File: config.mk
export PLATFORM = ihp-sg13g2
export DESIGN_NAME = mem_access_stage
export DESIGN_NICKNAME = d
export VERILOG_FILES = /design/src/rtl/mem_pkg.sv /design/src/rtl/load_extend.sv /design/src/rtl/mem_access_stage.sv
export SDC_FILE = /design/constraint.sdc
export NUM_CORES = 1
export LEC_CHECK = 0
export BUFFER_PORTS_ARGS = -buffer_cell sg13g2_buf_2
export CORE_UTILIZATION = 50
export DETAILED_ROUTE_END_ITERATION = 10
export PLACE_DENSITY = 0.83
export SLEW_MARGIN = 20
export SYNTH_ARGS = -nofsm -noshare
export SYNTH_HDL_FRONTEND = slang
export SYNTH_HIERARCHICAL = 1
export SYNTH_SLANG_ARGS = --single-unit
export TNS_END_PERCENT = 100
File: constraint.sdc
create_clock -name clk -period 1.7 [get_ports clk]
set_clock_uncertainty 0.05 [all_clocks]
set_input_delay 0.17 -clock clk [delete_from_list [all_inputs] [get_ports clk]]
set_output_delay 0.17 -clock clk [all_outputs]
set_load 0.01 [all_outputs]
File: src/rtl/mem_pkg.sv
// mem_pkg: shared constants and types for the
// data-memory access stage.
package mem_pkg;

  localparam logic [2:0] F3_B   = 3'b000;
  localparam logic [2:0] F3_H   = 3'b001;
  localparam logic [2:0] F3_W   = 3'b010;
  localparam logic [2:0] F3_D   = 3'b011;
  localparam logic [2:0] F3_BU  = 3'b100;
  localparam logic [2:0] F3_HU  = 3'b101;
  localparam logic [2:0] F3_WU  = 3'b110;
  localparam logic [2:0] F3_ILL = 3'b111;

  typedef enum logic [1:0] {
    IDLE,
    REQ,
    WAIT,
    RESP
  } state_t;

endpackage

File: src/rtl/load_extend.sv
// load_extend: lane-select a loaded doubleword
// and sign/zero extend it to 64 bits.
module load_extend
  import mem_pkg::*;
(
  input  logic [63:0] rdata,
  input  logic [2:0]  off,
  input  logic [2:0]  funct3,
  output logic [63:0] data
);

  logic [63:0] sh;

  // shift the addressed lane down, then extend
  always_comb begin
    sh   = rdata >> {off, 3'b000};
    data = '0;
    unique case (funct3)
      F3_B:    data = {{56{sh[7]}}, sh[7:0]};
      F3_H:    data = {{48{sh[15]}}, sh[15:0]};
      F3_W:    data = {{32{sh[31]}}, sh[31:0]};
      F3_D:    data = sh;
      F3_BU:   data = {56'd0, sh[7:0]};
      F3_HU:   data = {48'd0, sh[15:0]};
      F3_WU:   data = {32'd0, sh[31:0]};
      default: data = '0;
    endcase
  end

endmodule

File: src/rtl/mem_access_stage.sv
// mem_access_stage: req/gnt/rvalid data-memory
// access with lane alignment and load extension.
module mem_access_stage
  import mem_pkg::*;
(
  input  logic        clk,
  input  logic        reset,
  input  logic        ex_valid,
  output logic        ex_ready,
  input  logic [63:0] ALUResult,
  input  logic [63:0] readData2,
  input  logic [2:0]  funct3,
  input  logic        MemRead,
  input  logic        MemWrite,
  output logic        mem_req,
  output logic        mem_we,
  output logic [63:0] mem_addr,
  output logic [7:0]  mem_be,
  output logic [63:0] mem_wdata,
  input  logic        mem_gnt,
  input  logic        mem_rvalid,
  input  logic [63:0] mem_rdata,
  output logic        wb_valid,
  output logic [63:0] wb_data,
  output logic        wb_fault
);

  state_t      state, state_n;
  logic [2:0]  off_q, off_n;
  logic [2:0]  f3_q, f3_n;
  logic        req_n, we_n;
  logic [63:0] addr_n, wd_n;
  logic [7:0]  be_n;
  logic        wbv_n, wbf_n;
  logic [63:0] wbd_n;

  logic [2:0]  off;
  logic [7:0]  be_c;
  logic        mis;
  logic        ill;
  logic        is_mem;
  logic        acc;
  logic [63:0] ext;

  assign ex_ready = (state == IDLE) & reset;
  assign acc      = ex_valid & ex_ready;
  assign off      = ALUResult[2:0];
  assign is_mem   = MemRead | MemWrite;

  load_extend u_ext (
    .rdata  (mem_rdata),
    .off    (off_q),
    .funct3 (f3_q),
    .data   (ext)
  );

  // size decode: byte lanes and misalignment
  always_comb begin
    mis  = 1'b0;
    be_c = 8'h00;
    unique case (1'b1)
      (funct3[1:0] == 2'd0): begin
        be_c = 8'h01 << off;
      end
      (funct3[1:0] == 2'd1): begin
        mis  = off[0];
        be_c = 8'h03 << off;
      end
      (funct3[1:0] == 2'd2): begin
        mis  = |off[1:0];
        be_c = 8'h0F << off;
      end
      default: begin
        mis  = |off;
        be_c = 8'hFF;
      end
    endcase
    // a load wins when both flags are set
    if (MemRead)
      ill = (funct3 == F3_ILL);
    else
      ill = funct3[2];
  end

  // next state and next registered outputs
  always_comb begin
    state_n = state;
    off_n   = off_q;
    f3_n    = f3_q;
    req_n   = mem_req;
    we_n    = mem_we;
    addr_n  = mem_addr;
    be_n    = mem_be;
    wd_n    = mem_wdata;
    wbv_n   = 1'b0;
    wbd_n   = wb_data;
    wbf_n   = wb_fault;
    unique case (state)
      IDLE: begin
        if (acc) begin
          off_n = off;
          f3_n  = funct3;
          wbd_n = '0;
          wbf_n = 1'b0;
          if (!is_mem) begin
            wbd_n   = ALUResult;
            wbv_n   = 1'b1;
            state_n = RESP;
          end else if (mis | ill) begin
            wbf_n   = 1'b1;
            wbv_n   = 1'b1;
            state_n = RESP;
          end else begin
            req_n   = 1'b1;
            we_n    = ~MemRead;
            addr_n  = {ALUResult[63:3], 3'b000};
            be_n    = be_c;
            wd_n    = MemRead ? '0 :
                      readData2 << {off, 3'b000};
            state_n = REQ;
          end
        end
      end
      REQ: begin
        if (mem_gnt) begin
          req_n = 1'b0;
          if (mem_we) begin
            wbv_n   = 1'b1;
            state_n = RESP;
          end else begin
            state_n = WAIT;
          end
        end
      end
      WAIT: begin
        if (mem_rvalid) begin
          wbd_n   = ext;
          wbv_n   = 1'b1;
          state_n = RESP;
        end
      end
      RESP: state_n = IDLE;
      default: state_n = IDLE;
    endcase
  end

  // state, capture and output registers
  always_ff @(posedge clk or negedge reset) begin
    if (!reset) begin
      state     <= IDLE;
      off_q     <= '0;
      f3_q      <= '0;
      mem_req   <= 1'b0;
      mem_we    <= 1'b0;
      mem_addr  <= '0;
      mem_be    <= '0;
      mem_wdata <= '0;
      wb_valid  <= 1'b0;
      wb_data   <= '0;
      wb_fault  <= 1'b0;
    end else begin
      state     <= state_n;
      off_q     <= off_n;
      f3_q      <= f3_n;
      mem_req   <= req_n;
      mem_we    <= we_n;
      mem_addr  <= addr_n;
      mem_be    <= be_n;
      mem_wdata <= wd_n;
      wb_valid  <= wbv_n;
      wb_data   <= wbd_n;
      wb_fault  <= wbf_n;
    end
  end

endmodule

File: ihp-sg13g2_excerpts/config.mk
# Excerpt of ihp-sg13g2/config.mk
# A value set with ?= is a default, which the design's own settings replace.
export DONT_USE_CELLS += \
sg13g2_lgcp_1 \
sg13g2_sighold \
sg13g2_slgcp_1 \
sg13g2_dfrbp_2
export IO_PLACER_V ?= Metal2
export IO_PLACER_H ?= Metal3
export MIN_ROUTING_LAYER    ?= Metal2
export MAX_ROUTING_LAYER    ?= Metal5
File: ihp-sg13g2_excerpts/tech.lef
# Excerpt of ihp-sg13g2/lef/sg13g2_tech.lef
LAYER Metal1
  TYPE ROUTING ;
  DIRECTION HORIZONTAL ;
  PITCH 0.42 ;
  WIDTH 0.16 ;
END Metal1
LAYER Metal2
  TYPE ROUTING ;
  DIRECTION VERTICAL ;
  PITCH 0.48 ;
  WIDTH 0.20 ;
END Metal2
LAYER Metal3
  TYPE ROUTING ;
  DIRECTION HORIZONTAL ;
  PITCH 0.42 ;
  WIDTH 0.20 ;
END Metal3
LAYER Metal4
  TYPE ROUTING ;
  DIRECTION VERTICAL ;
  PITCH 0.48 ;
  WIDTH 0.20 ;
END Metal4
LAYER Metal5
  TYPE ROUTING ;
  DIRECTION HORIZONTAL ;
  PITCH 0.42 ;
  WIDTH 0.20 ;
END Metal5
# Excerpt of ihp-sg13g2/lef/sg13g2_stdcell.lef
SITE CoreSite
  CLASS CORE ;
  SIZE 0.48 BY 3.78 ;
END CoreSite
File: ihp-sg13g2_excerpts/setRC.tcl
# Excerpt of ihp-sg13g2/setRC.tcl
# Resistance in kohm and capacitance in pF, per um of wire. Final timing uses extracted values instead.
set_layer_rc -layer Metal2 -resistance 2.53519E-03 -capacitance 1.69121E-04
set_layer_rc -layer Metal3 -resistance 1.54329E-03 -capacitance 1.82832E-04
set_layer_rc -layer Metal4 -resistance 6.31424E-04 -capacitance 1.66454E-04
set_layer_rc -layer Metal5 -resistance 6.84051E-04 -capacitance 8.57431E-05
set_wire_rc -signal -resistance 2.07259E-03 -capacitance 1.73072E-04
set_wire_rc -clock -resistance 2.48603E-03 -capacitance 1.44812E-04
File: ihp-sg13g2_excerpts/cells.lib
/* Parts of the Liberty data used for synthesis and timing (excerpt, values as in the source). It
   holds, for a selection of cell families, the type with the most total area after synthesis of run
   1. It also covers part of the worst setup path after synthesis of run 1. Some of that path's arcs
   have their delay table, in full. Everything else is left out. */
/* ihp-sg13g2/lib/sg13g2_stdcell_typ_1p20V_25C.lib */
library (sg13g2_stdcell_typ_1p20V_25C) {
  delay_model : table_lookup;
  capacitive_load_unit (1,pf);
  leakage_power_unit : "1pW";
  time_unit : "1ns";
  voltage_unit : "1V";
  nom_temperature : 25;
  nom_voltage : 1.2;
  operating_conditions (sg13g2_stdcell_typ_1p20V_25C) {
    process : 1;
    temperature : 25;
    voltage : 1.2;
  }
  lu_table_template (TIMING_DELAY_7x7ds1) {
    variable_1 : input_net_transition;
    variable_2 : total_output_net_capacitance;
  }
  cell (sg13g2_buf_4) {
    area : 14.5152;
    pin (X) {
      direction : "output";
      function : "A";
      timing () {
        related_pin : "A";
        timing_sense : positive_unate;
        timing_type : combinational;
        cell_rise (TIMING_DELAY_7x7ds1) {
          index_1 ("0.0186, 0.0966, 0.174, 0.3294, 0.6408, 1.263, 2.5074");
          index_2 ("0.001, 0.0936, 0.156, 0.2592, 0.432, 0.72, 1.2");
          values ( \
            "0.0708627, 0.146472, 0.190494, 0.262318, 0.382614, 0.582578, 0.915767", \
            "0.112562, 0.189354, 0.233147, 0.305124, 0.425221, 0.625319, 0.958699", \
            "0.142069, 0.221334, 0.264958, 0.336668, 0.456993, 0.657009, 0.989728", \
            "0.186016, 0.270647, 0.313167, 0.384914, 0.504516, 0.704125, 1.03711", \
            "0.250398, 0.343617, 0.387176, 0.458528, 0.576566, 0.774763, 1.10751", \
            "0.343592, 0.452729, 0.497676, 0.567669, 0.685707, 0.882699, 1.21466", \
            "0.476174, 0.609273, 0.659483, 0.731131, 0.84833, 1.04444, 1.3752" \
          );
        }
      }
    }
    pin (A) {
      direction : "input";
      capacitance : 0.00370215;
    }
  }
  cell (sg13g2_dfrbpq_1) {
    area : 48.9888;
    cell_leakage_power : 510.516;
    pin (Q) {
      direction : "output";
      function : "IQ";
      timing () {
        related_pin : "CLK";
        timing_sense : non_unate;
        timing_type : rising_edge;
        cell_rise (TIMING_DELAY_7x7ds1) {
          index_1 ("0.0186, 0.0966, 0.174, 0.3294, 0.6408, 1.263, 2.5074");
          index_2 ("0.001, 0.0234, 0.039, 0.0648, 0.108, 0.18, 0.3");
          values ( \
            "0.156312, 0.221556, 0.264872, 0.336742, 0.456284, 0.655461, 0.98727", \
            "0.193883, 0.259702, 0.303134, 0.374646, 0.494267, 0.693571, 1.02603", \
            "0.219552, 0.28525, 0.328671, 0.400172, 0.519756, 0.718981, 1.05283", \
            "0.258003, 0.323679, 0.367198, 0.438686, 0.558207, 0.75734, 1.0894", \
            "0.313349, 0.378983, 0.422406, 0.494019, 0.613563, 0.812697, 1.14462", \
            "0.389671, 0.455303, 0.498808, 0.570266, 0.689911, 0.889149, 1.22102", \
            "0.492522, 0.55849, 0.601935, 0.673454, 0.793027, 0.992345, 1.32417" \
          );
        }
      }
    }
    pin (CLK) {
      direction : "input";
      capacitance : 0.00276968;
    }
    pin (D) {
      direction : "input";
      capacitance : 0.00141962;
    }
    pin (RESET_B) {
      direction : "input";
      capacitance : 0.00508666;
    }
    ff (IQ,IQN) {
      clear : "RESET_B'";
      clocked_on : "CLK";
      next_state : "D";
    }
  }
  cell (sg13g2_mux2_1) {
    area : 18.144;
    cell_leakage_power : 246.339;
    pin (X) {
      direction : "output";
      function : "(!S*A0)+(S*A1)";
    }
    pin (A0) {
      direction : "input";
      capacitance : 0.00278055;
    }
    pin (A1) {
      direction : "input";
      capacitance : 0.00288461;
    }
    pin (S) {
      direction : "input";
      capacitance : 0.00505031;
    }
  }
  cell (sg13g2_nand3_1) {
    area : 9.072;
    cell_leakage_power : 87.1848;
    pin (Y) {
      direction : "output";
      function : "!(A*B*C)";
    }
    pin (A) {
      direction : "input";
      capacitance : 0.00287977;
    }
    pin (B) {
      direction : "input";
      capacitance : 0.00300949;
    }
    pin (C) {
      direction : "input";
      capacitance : 0.00297917;
    }
  }
}
### The excerpt's cells in the synthesized netlist of run 1

Instances and area
* dfrbpq_1: number 209, area 10238.7 sq um
* mux2_1: number 234, area 4245.7 sq um
* nand3_1: number 172, area 1560.4 sq um
* buf_4: number 8, area 116.1 sq um
* other types (28): number 649, area 6995.9 sq um
* all cells: number 1272, area 23156.7 sq um

### Cell delays on the worst setup path before layout of run 1

OpenSTA, ideal clock, no wires.

* kind: register to register
* launch clock arrival: 0.0000 ns

Arcs
* dfrbpq_1: arc CLK -> Q, edges rise -> rise, slew at the input 0.0000 ns, output load 0.0116 pF, cell delay 0.1783 ns
* buf_8: arc A -> X, edges rise -> rise, slew at the input 0.0580 ns, output load 0.0326 pF, cell delay 0.0874 ns
* buf_16: arc A -> X, edges rise -> rise, slew at the input 0.0313 ns, output load 0.0372 pF, cell delay 0.0693 ns
* mux2_1: arc S -> X, edges rise -> fall, slew at the input 0.0238 ns, output load 0.0085 pF, cell delay 0.1630 ns
* mux4_1: arc A0 -> X, edges fall -> fall, slew at the input 0.0503 ns, output load 0.0056 pF, cell delay 0.1894 ns
* a22oi_1: arc B1 -> Y, edges fall -> rise, slew at the input 0.0469 ns, output load 0.0039 pF, cell delay 0.0852 ns
* buf_4: arc A -> X, edges rise -> rise, slew at the input 0.0762 ns, output load 0.0299 pF, cell delay 0.1256 ns
* buf_16: arc A -> X, edges rise -> rise, slew at the input 0.0485 ns, output load 0.0494 pF, cell delay 0.0800 ns
* buf_16: arc A -> X, edges rise -> rise, slew at the input 0.0275 ns, output load 0.0292 pF, cell delay 0.0658 ns
* nand3_1: arc A -> Y, edges rise -> fall, slew at the input 0.0217 ns, output load 0.0031 pF, cell delay 0.0579 ns
* a22oi_1: arc A1 -> Y, edges fall -> rise, slew at the input 0.0567 ns, output load 0.0035 pF, cell delay 0.0829 ns
* o21ai_1: arc A2 -> Y, edges rise -> fall, slew at the input 0.0749 ns, output load 0.0014 pF, cell delay 0.0581 ns

* arrival: 1.2430 ns
* data required time: 1.5266 ns
* path slack: 0.2836 ns

==> impl_summary.txt, run 1 <==
----------------------------------------------------
[Routing]
  Number of search-and-repair iterations in the first detailed-routing pass ... 5
  Initial DRC Count ... 1211
  Detailed-route wire length ... 68.37 mm
  Remaining design rule violation count ... 0
  Vias/cell ... 6.872
  Average wire length per cell after detail routing ... 37.77 um
  Via Count ... 12.44k
  Number of antenna-violating nets in the routed design ... 0

[STA]
  Final setup viols ... 0
  Number of max-fanout violations in the final report ... 0
  RSZ-0062 raised after global routing ... true
  Post-layout min period ... 1613 ps
  Fraction of the cycle the final worst path needs ... 94.87%
  Worst-Margin Slew ... 371.8 ps
  Fmax ... 620.0 MHz
  Worst slew margin ... 85.17%
  Final number of hold-violating endpoints ... 0
  Sum of negative setup slack ... 0 ps
  Final Slew Violations ... 0

[Global routing]
  Antenna violations before repair ... 0
  Largest net degree at the start of global routing ... 9
  Vias in the first global route ... 12.27k
  Total global routing track utilization ... 13.74%
  Wire length of the first global-routing pass ... 97.47 mm
  Total overflow reported by the global router ... 0

[Final layout]
  Diode count ... 0
  Total of fill cells in the finished design ... 2187
  Total Nets Final ... 2011
  Area occupied by multi-input gates ... 11270 um2
  Post-route design area ... 28830 um2
  P&R area growth vs syn ... 24.50%
  Sequential cell area ... 10240 um2
  Share of post-route cells with drive strength above 1 ... 27.62%
  Post-layout util ... 63.49%

[Logic synthesis]
  Cell with the most instances after synthesis ... sg13g2_mux2_1
  Cell types occupying the most area after synthesis ... sg13g2_dfrbpq_1, sg13g2_mux2_1, sg13g2_nand3_1, sg13g2_a22oi_1, sg13g2_o21ai_1
  Post-synthesis area per instance ... 18.21 um2
  Count of unique library cells instantiated by Yosys ... 32
  Yosys warning count ... 4
  Sequential fraction of the synthesis area ... 44.21%
  Top cells by instance count after synthesis ... sg13g2_mux2_1, sg13g2_dfrbpq_1, sg13g2_nand3_1
  Number of instances in the synthesized netlist ... 1272
  Dominant register cell in the synthesized netlist ... sg13g2_dfrbpq_1
  Area share of the leading cell type in the synthesized netlist ... 44.21%
  Area of the mapped netlist ... 23160 um2
  Library cell occupying the most area in the post-synthesis netlist ... sg13g2_dfrbpq_1
  Flop and latch count out of synthesis ... 209

[Run]
  Max cap viols ... 0

[Placement]
  Area post-placement ... 27160 um2
  GPL Wtd Cong ... 0.6211
  Half-perimeter wire length of the detailed placement result ... 56.51 mm
  Total of buffers placed on input and output ports ... 403

[Power]
  Combinational cell fraction of total power ... 35.8%
  Sequential Power Share ... 45.7%
  Total leakage power ... 1270 nW
  Switching fraction of total power ... 28.99%
  Clock power frac ... 18.5%
  Pwr per Cell Area ... 773.9 nW/um2
  Largest voltage drop on the vdd net ... 14.40 mV
  Internal cell power ... 0.01584 W
  Net Sw Power ... 0.006469 W
  Power after layout ... 0.02231 W

[Clock network]
  Latest clock arrival within the worst-skew pair ... 300 ps
  CTS tree ... done
  H-Tree Level Count ... 2
  Clock-pin slew reported for the worst setup and hold paths after clock tree synthesis ... 30 ps
  Clk sinks ... 209
  Inserted Clock Buffers ... 32
  Longest Clk Path Bufs ... 3
  Root buf cell ... sg13g2_buf_8

[Worst setup path]
  Endpoint arrival time on the critical path ... 1740 ps
  Kind of end point of the critical path ... flip-flop
  Crit path required time ... 1820 ps
  Max Fanout on Critical Path ... 8
  Category of the worst setup path launch point ... flip-flop
  Reg-to-reg slack, setup ... 90 ps
  WS Path Type ... reg -> reg

[Die]
  Area inside the core boundary ... 45420 um2
  Overall die width ... 250.2 um
  Effective utilization at floorplan ... 50.99%
  Tap cell count ... 0
  Chip height ... 250.2 um
  IO Pins ... 407
  Standard-cell rows ... 56
  Floorplan die area ... 62610 um2

[Min path]
  Hold WC Path Type ... in -> reg

[Outcome]
  Run status ... finished, final reports clean

----------------------------------------------------
==> power by group through the flow <==
stage / Sequential, W / Clock (W) / Combinational, W
detailed placement: 0.0102 / 0 / 0.00777
floorplan: 0.0103 / 0 / 0.00454
finish: 0.0102 / 0.00414 / 0.00798
CTS: 0.0102 / 0.00414 / 0.00783
global placement: 0.0101 / 0 / 0.00759
global route: 0.0103 / 0.00431 / 0.00852
==> cells in the final DEF, fill, tap and decap left out, drive strengths merged, types with 23 or more instances in the layout <==
master and n:
a21oi 23, nor2 34, a22oi 108, o21ai 106, nand2 83, nand3 172
mux4 25, mux2 234, and2 34, buf 664, dfrbpq 209
==> cell type report <==
class	instances	area share, %
clock inverters	1	0.01888
flip-flops and latches	209	35.51
inverters	9	0.1762
multi-input cells	911	39.09
clock buffers	34	4.971
repair buffers	643	20.16
tie cells	3	0.07551
==> path summary, 6_finish.rpt <==
kind,startpoint,endpoint,depth (start not counted)
max,off_q[0],wb_data[26],9
min,ALUResult[47],mem_addr[47],2
min reg2reg,wb_data[13],wb_data[13],2
max in group asynchronous,reset,mem_addr[45],6
max reg2reg,off_q[0],wb_data[26],9
min in group asynchronous,reset,wb_data[23],3
==> metrics by stage <==
stage / worst slack, ps / cells / hold slack [ps]
finish: 87.16 / 1810 / 25.21
global route: -0.7003 / 1810 / 0.04244
CTS: 41.04 / 1799 / 0.1077
detailed placement: 32.48 / 1761 / 227.5
floorplan: 283.6 / 1274 / 210.5
global placement: 65.35 / 1761 / 222.9
==> logic make-up after synthesis <==
kind of cell	Yosys count	synth area share [%]
AO/OA/AOI/OAI	259	11.33
buffers and inverters	151	7.114
flip-flops	209	44.21
multiplexers	259	22.45
other	1	0.03134
AND/OR/NAND/NOR	393	14.86
==> layer usage <==
metal	track usage [%]	routed length [um]	up-vias
Metal5	0	103	-
Metal4	0.8744	3668	24
Metal3	21.75	30490	573
Metal2	33.55	34110	5903
Metal1	-	-	5938
==> timing repair <==
action | 4_1_cts | 5_1_grt
endpoints found under the hold margin | 3 | 10
setup endpoints to repair | 0 | 34
hold buffers | 3 | 10
setup buffers | 0 | 1
resized for setup | 0 | 8
==> worst max-delay path, cell delays in order, from the launching register on <==
cell             delay [ps]
sg13g2_dfrbpq_1         200
sg13g2_buf_8            100
sg13g2_buf_2            110
sg13g2_buf_1            110
sg13g2_buf_2            140
sg13g2_nor2_1           280
sg13g2_a22oi_1          190
sg13g2_o21ai_1          120
sg13g2_a22oi_1           90
sg13g2_o21ai_1           90
==> sequential cells by signal, indices dropped and copies added (netlist names) <==
signal,count
mem_we,1
wb_valid,1
mem_wdata,64
off_q,3
state,2
f3_q,3
mem_be,8
wb_fault,1
wb_data,64
mem_addr,61
mem_req,1
No activity file was read; power rests on OpenSTA's default activity.
==> inputs of run 2 (changes only) <==
--- a/config.mk
+++ b/config.mk
@@ -6,9 +6,10 @@
 export NUM_CORES = 1
 export LEC_CHECK = 0
 export BUFFER_PORTS_ARGS = -buffer_cell sg13g2_buf_2
+export CORE_ASPECT_RATIO = 1.75
 export CORE_UTILIZATION = 50
 export DETAILED_ROUTE_END_ITERATION = 10
-export PLACE_DENSITY = 0.83
+export PLACE_DENSITY_LB_ADDON = 0.12
 export SLEW_MARGIN = 20
 export SYNTH_ARGS = -nofsm -noshare
 export SYNTH_HDL_FRONTEND = slang
==> constraint.sdc (replaced) <==
create_clock -name clk -period 1.7 [get_ports clk]
set_clock_uncertainty 0.05 [all_clocks]
set_input_delay 0 -clock clk [delete_from_list [all_inputs] [get_ports clk]]
set_output_delay 0 -clock clk [all_outputs]
set_load 0.01 [all_outputs]
==> run 2 against run 1 <==
Effect of this change: via count increased by 2.7%; sequential share of layout area decreased by 1.1 points; cell count increased by 3.9%; non-clock buffer count increased by 71; global-route usage increased by 0.83 points; critical path depth unchanged; setup slack improved by 12 ps; sequential power about the same; count of clock-buffer cells in the layout unchanged; clock power increased by 6.0%; hold slack improved by 1.7 ps; largest cell class unchanged; largest power group unchanged; highest routed layer unchanged.
==> impl_summary.txt, run 2 (synthesis gave the netlist of run 1 again) <==
----------------------------------------------------
[Outcome]
  Run status ... finished, final reports clean

[Min path]
  Hold WC Path Type ... in -> reg

[Final layout]
  Post-layout util ... 65.66%
  Total Nets Final ... 2082
  Diode count ... 0
  Highest-count cells in the layout ignoring fill and taps ... sg13g2_buf_2, sg13g2_mux2_1, sg13g2_dfrbpq_1
  Number of cells in the finished layout apart from fillers ... 1881
  P&R area growth vs syn ... 28.65%
  Top flop regs ... mem_wdata x64, wb_data x64, mem_addr x61
  Share of post-route cells with drive strength above 1 ... 25.62%
  Leading cell type in the layout, fill and taps excluded ... sg13g2_buf_2

[Routing]
  Top routing layer in use ... Metal5
  Number of search-and-repair iterations in the first detailed-routing pass ... 5
  Detailed-route wire length ... 72.05 mm
  Remaining design rule violation count ... 0
  Via Count ... 12.77k
  Number of antenna-violating nets in the routed design ... 0
  Amount of wire on Metal4 after detailed routing ... 6.678 mm
  Vias/cell ... 6.788
  Wl on Metal2 ... 37.35 mm
  Routed length on Metal3 ... 27.96 mm
  Initial DRC Count ... 1104
  Average wire length per cell after detail routing ... 38.30 um

[Power]
  Total leakage power ... 1200 nW
  Largest voltage drop on the vdd net ... 15.31 mV
  Pwr per Cell Area ... 761.8 nW/um2

[Clock network]
  Latest clock arrival within the worst-skew pair ... 250 ps
  Longest Clk Path Bufs ... 3
  CTS tree ... done
  H-Tree Level Count ... 2
  Root buf cell ... sg13g2_buf_16
  Clk sinks ... 209
  Clock-pin slew reported for the worst setup and hold paths after clock tree synthesis ... 30 ps
  Inserted Clock Buffers ... 32

[Placement]
  Total of buffers placed on input and output ports ... 403
  GPL Wtd Cong ... 0.6060
  Half-perimeter wire length of the detailed placement result ... 60.72 mm
  Instance count after placement with tap cells included ... 1777

[Worst setup path]
  Crit path required time ... 1780 ps
  Category of the worst setup path launch point ... flip-flop
  Endpoint arrival time on the critical path ... 1680 ps
  Kind of end point of the critical path ... flip-flop
  Max Fanout on Critical Path ... 8
  WS Path Type ... reg -> reg

[Global routing]
  Total global routing track utilization ... 14.57%
  Antenna violations before repair ... 0
  Wire length of the first global-routing pass ... 101.5 mm
  Largest net degree at the start of global routing ... 9
  Total overflow reported by the global router ... 0
  Vias in the first global route ... 12.41k

[Die]
  Chip height ... 319.7 um
  Overall die width ... 197.7 um
  Effective utilization at floorplan ... 51.04%
  Floorplan die area ... 63210 um2
  Standard-cell rows ... 74
  Area inside the core boundary ... 45380 um2
  Tap cell count ... 0
  IO Pins ... 407

[Run]
  Max cap viols ... 0

[STA]
  Fraction of the cycle the final worst path needs ... 94.18%
  RSZ-0062 raised after global routing ... false
  Final Slew Violations ... 0
  Sum of negative setup slack ... 0 ps
  Number of max-fanout violations in the final report ... 0
  Post-layout min period ... 1601 ps
  Worst slew margin ... 80.64%
  Final number of hold-violating endpoints ... 0
  Worst-Margin Slew ... 485.4 ps
  Fmax ... 624.6 MHz
  Final setup viols ... 0

----------------------------------------------------
==> run 2: cell types whose count changed in the layout (fill, tap and decap cells not counted), sizes merged <==
cell	before	now
dlygate4sd3	13	67
buf	664	681
==> run 2: what timing repair did <==
item                                   CTS  global route
setup buffers                            0             2
endpoints found under the hold margin  130             0
hold buffers                            67             0
resized for setup                        0             5
setup endpoints to repair                0            11
==> run 2: path summary, 6_finish.rpt <==
path	endpoint	start	cells after the start	slack, ps
max in group asynchronous	mem_wdata[43]	reset	5	630
hold / removal	wb_valid	ex_valid	4	30
hold reg to reg	wb_data[38]	wb_data[38]	2	240
setup / recovery	wb_data[35]	off_q[0]	9	100
min in group asynchronous	mem_addr[5]	reset	2	120
setup reg to reg	wb_data[35]	off_q[0]	9	100
==> run 2: report_power, final <==
group          total (W)  internal (W)  switching, W
sequential        0.0102       0.00939      0.000779
combinational    0.00814       0.00385       0.00429
clock            0.00439       0.00291       0.00148
==> run 2: final cells by class <==
class,count,area (um2)
fillers,2247,15590
multi-input cells,911,11270
flip-flops and latches,209,10240
repair buffers,714,6666
clock buffers,34,1542
inverters,9,50.80
tie cells,3,21.77
clock inverters,1,5.443
==> run 2: critical path: stages (launching register included) <==
cell and delay, ps:
sg13g2_dfrbpq_1 180, sg13g2_buf_4 120, sg13g2_mux2_1 200, sg13g2_mux4_1 230, sg13g2_a22oi_1 130, sg13g2_buf_2 170
sg13g2_buf_1 140, sg13g2_nand3_1 90, sg13g2_a22oi_1 100, sg13g2_o21ai_1 70
==> run 2: metal layers <==
layer | up-vias | GRT usage, %
Metal1 | 6072 | -
Metal2 | 6054 | 39.03
Metal3 | 639 | 19.28
Metal4 | 4 | 2.244
Metal5 | - | 0
==> run 2: per-stage QoR <==
stage	worst slack [ps]	cell area (um2)	power, W	hold slack [ps]
floorplan	283.6	23180	0.01487	20.71
global placement	122.1	27130	0.01802	158.8
detailed placement	90.62	27130	0.01814	158.3
CTS	84.20	29770	0.02263	2.234
global route	18.09	29800	0.02366	7.311
finish	98.88	29800	0.02270	26.87
==> inputs of run 3 (changes only) <==
--- a/config.mk
+++ b/config.mk
@@ -9,7 +9,7 @@
 export CORE_ASPECT_RATIO = 1.75
 export CORE_UTILIZATION = 50
 export DETAILED_ROUTE_END_ITERATION = 10
-export PLACE_DENSITY_LB_ADDON = 0.12
+export PLACE_DENSITY = 0.87
 export SLEW_MARGIN = 20
 export SYNTH_ARGS = -nofsm -noshare
 export SYNTH_HDL_FRONTEND = slang
==> run 3 against run 2 <==
Effect of this change: the run now ends with setup timing unresolved; setup slack got worse by 150 ps; flip-flop and latch count is the same; first-iteration DRC count up 61%; register-to-register slack worse by 150 ps; largest power group unchanged.
==> impl_summary.txt, run 3 (synthesis gave the netlist of run 1 again) <==
----------------------------------------------------
[Outcome]
  Run status ... finished with violations
  Failing checks ... setup timing

[Power]
  Total leakage power ... 1263 nW
  Clock power frac ... 18.9%
  Net Sw Power ... 0.007562 W
  Switching fraction of total power ... 31.69%
  Pwr per Cell Area ... 796.7 nW/um2
  Largest voltage drop on the vdd net ... 14.12 mV
  Sequential Power Share ... 43.2%
  Internal cell power ... 0.01630 W
  Combinational cell fraction of total power ... 38.0%

[Clock network]
  Root buf cell ... sg13g2_buf_16
  H-Tree Level Count ... 2
  Inserted Clock Buffers ... 32
  Longest Clk Path Bufs ... 3
  Latest clock arrival within the worst-skew pair ... 250 ps
  Clk sinks ... 209
  CTS tree ... done
  Clock-pin slew reported for the worst setup and hold paths after clock tree synthesis ... 30 ps

[Worst setup path]
  Ordered list of cells on the worst path ... buf_8 > mux2_2 > mux4_1 > a22oi_1 > buf_4 > buf_2 > nand3_1 > a22oi_1 > o21ai_1
  Endpoint arrival time on the critical path ... 1830 ps
  Capturing instance or port of the critical path ... wb_data[34]
  Top cell by count, worst path ... sg13g2_a22oi_1
  Category of the worst setup path launch point ... flip-flop
  Worst reg2reg startpoint ... off_q[0]
  Launch point of the critical path ... off_q[0]
  WS Path Type ... reg -> reg
  Cell type of the slowest stage on the worst timing path ... sg13g2_mux4_1
  Reg-to-reg slack, setup ... -60 ps
  Max Fanout on Critical Path ... 8
  Crit path required time ... 1770 ps
  Crit path largest cell delay ... 260 ps
  Reg2reg end ... wb_data[34]
  Kind of end point of the critical path ... flip-flop
  Count of cells along the worst register-to-register path ... 9

[STA]
  Fraction of the cycle the final worst path needs ... 103.2%
  Worst setup slack after layout ... -55.00 ps
  Final setup viols ... 10
  Worst slew margin ... 80.01%
  Final number of hold-violating endpoints ... 0
  Final Slew Violations ... 0
  Sum of negative setup slack ... -192.5 ps
  Post-layout min period ... 1755 ps
  Fmax ... 569.8 MHz
  RSZ-0062 raised after global routing ... true
  Number of max-fanout violations in the final report ... 0
  Worst-Margin Slew ... 501.3 ps

[Routing]
  Remaining design rule violation count ... 0
  Routed length on Metal3 ... 31.64 mm
  Via Count ... 14.53k
  Wl on Metal2 ... 37.36 mm
  Number of antenna-violating nets in the routed design ... 0
  Vias/cell ... 7.720
  Average wire length per cell after detail routing ... 44.61 um
  Number of search-and-repair iterations in the first detailed-routing pass ... 5
  Amount of wire on Metal4 after detailed routing ... 14.51 mm
  Initial DRC Count ... 1772
  Detailed-route wire length ... 83.95 mm

[Die]
  Area inside the core boundary ... 45380 um2
  Standard-cell rows ... 74
  Effective utilization at floorplan ... 51.04%
  Floorplan die area ... 63210 um2
  Chip height ... 319.7 um
  IO Pins ... 407
  Tap cell count ... 0
  Overall die width ... 197.7 um

[Placement]
  Worst slack, placed ... -85.51 ps
  Total of buffers placed on input and output ports ... 403
  Half-perimeter wire length of the detailed placement result ... 59.73 mm
  Instance count after placement with tap cells included ... 1764
  GPL Wtd Cong ... 0.6201

[Global routing]
  Largest net degree at the start of global routing ... 9
  Wire length of the first global-routing pass ... 112.1 mm
  Total global routing track utilization ... 16.16%
  Vias in the first global route ... 13.03k
  Total overflow reported by the global router ... 0
  Antenna violations before repair ... 0

[Final layout]
  Total of fill cells in the finished design ... 1887
  Highest-count cells in the layout ignoring fill and taps ... sg13g2_buf_2, sg13g2_mux2_1, sg13g2_dfrbpq_1
  P&R area growth vs syn ... 29.32%
  Share of post-route cells with drive strength above 1 ... 26.73%
  Diode count ... 0
  Total Nets Final ... 2083
  Leading cell type in the layout, fill and taps excluded ... sg13g2_buf_2
  Number of cells in the finished layout apart from fillers ... 1882
  Top flop regs ... mem_wdata x64, wb_data x64, mem_addr x61
  Post-layout util ... 66.00%

[Run]
  Max cap viols ... 0

[Min path]
  Hold WC Path Type ... in -> reg
  Hold Crit Start ... readData2[7]

----------------------------------------------------
## run 3: what timing repair did
| action | in CTS | in global routing |
|---|---|---|
| pin swaps | 2 | 8 |
| hold buffers | 71 | 0 |
| resized for setup | 3 | 29 |
| setup buffers | 2 | 10 |
| endpoints found under the setup margin | 11 | 55 |
| endpoints found under the hold margin | 134 | 0 |
## run 3: stage by stage
step	power (W)	hold WS, ps	cell area, um2
4_1_cts	0.02274	1.038	29780
2_1_floorplan	0.01487	20.71	23180
6_report	0.02386	33.45	29950
3_5_place_dp	0.01813	159.3	27050
5_1_grt	0.02449	11.58	29950
3_3_place_gp	0.01783	158.0	27040
## run 3: area by class of cell
class | instances | area, um2 | share of cell area, %
clock buffers | 34 | 1542 | 5.149
clock inverters | 1 | 5.443 | 0.01817
inverters | 9 | 52.62 | 0.1757
multi-input cells | 911 | 11270 | 37.63
flip-flops and latches | 209 | 10240 | 34.20
tie cells | 3 | 21.77 | 0.07269
repair buffers | 715 | 6817 | 22.76
## run 3: per-layer routing
layer,global-route usage [%],share of wire [%]
Metal5,0,0.52
Metal4,5.510,17
Metal3,20.71,38
Metal2,41.11,45
## run 3: how the worst min path moves through the flow
stage,cells after the start,to
final,3,mem_wdata[7]
after global routing,3,mem_wdata[0]
after CTS,4,wb_fault
after detailed placement,2,mem_addr[53]
after global placement,2,mem_addr[13]
after floorplan,1,ex_ready
## run 3: worst max-delay path, delay by kind of cell (launching register included)
family / cells / cell delay, ps
multiplexers: 2 / 460
AO/OA/AOI/OAI: 3 / 410
buffers and inverters: 3 / 380
flip-flops: 1 / 210
AND/OR/NAND/NOR: 1 / 120
## run 3: power groups by stage
stage	combinational [W]	clock (W)	sequential, W
4_1_cts	0.00817	0.00440	0.0102
2_1_floorplan	0.00454	0	0.0103
5_1_grt	0.00945	0.00465	0.0104
3_3_place_gp	0.00774	0	0.0101
3_5_place_dp	0.00794	0	0.0102
6_report	0.00906	0.00450	0.0103
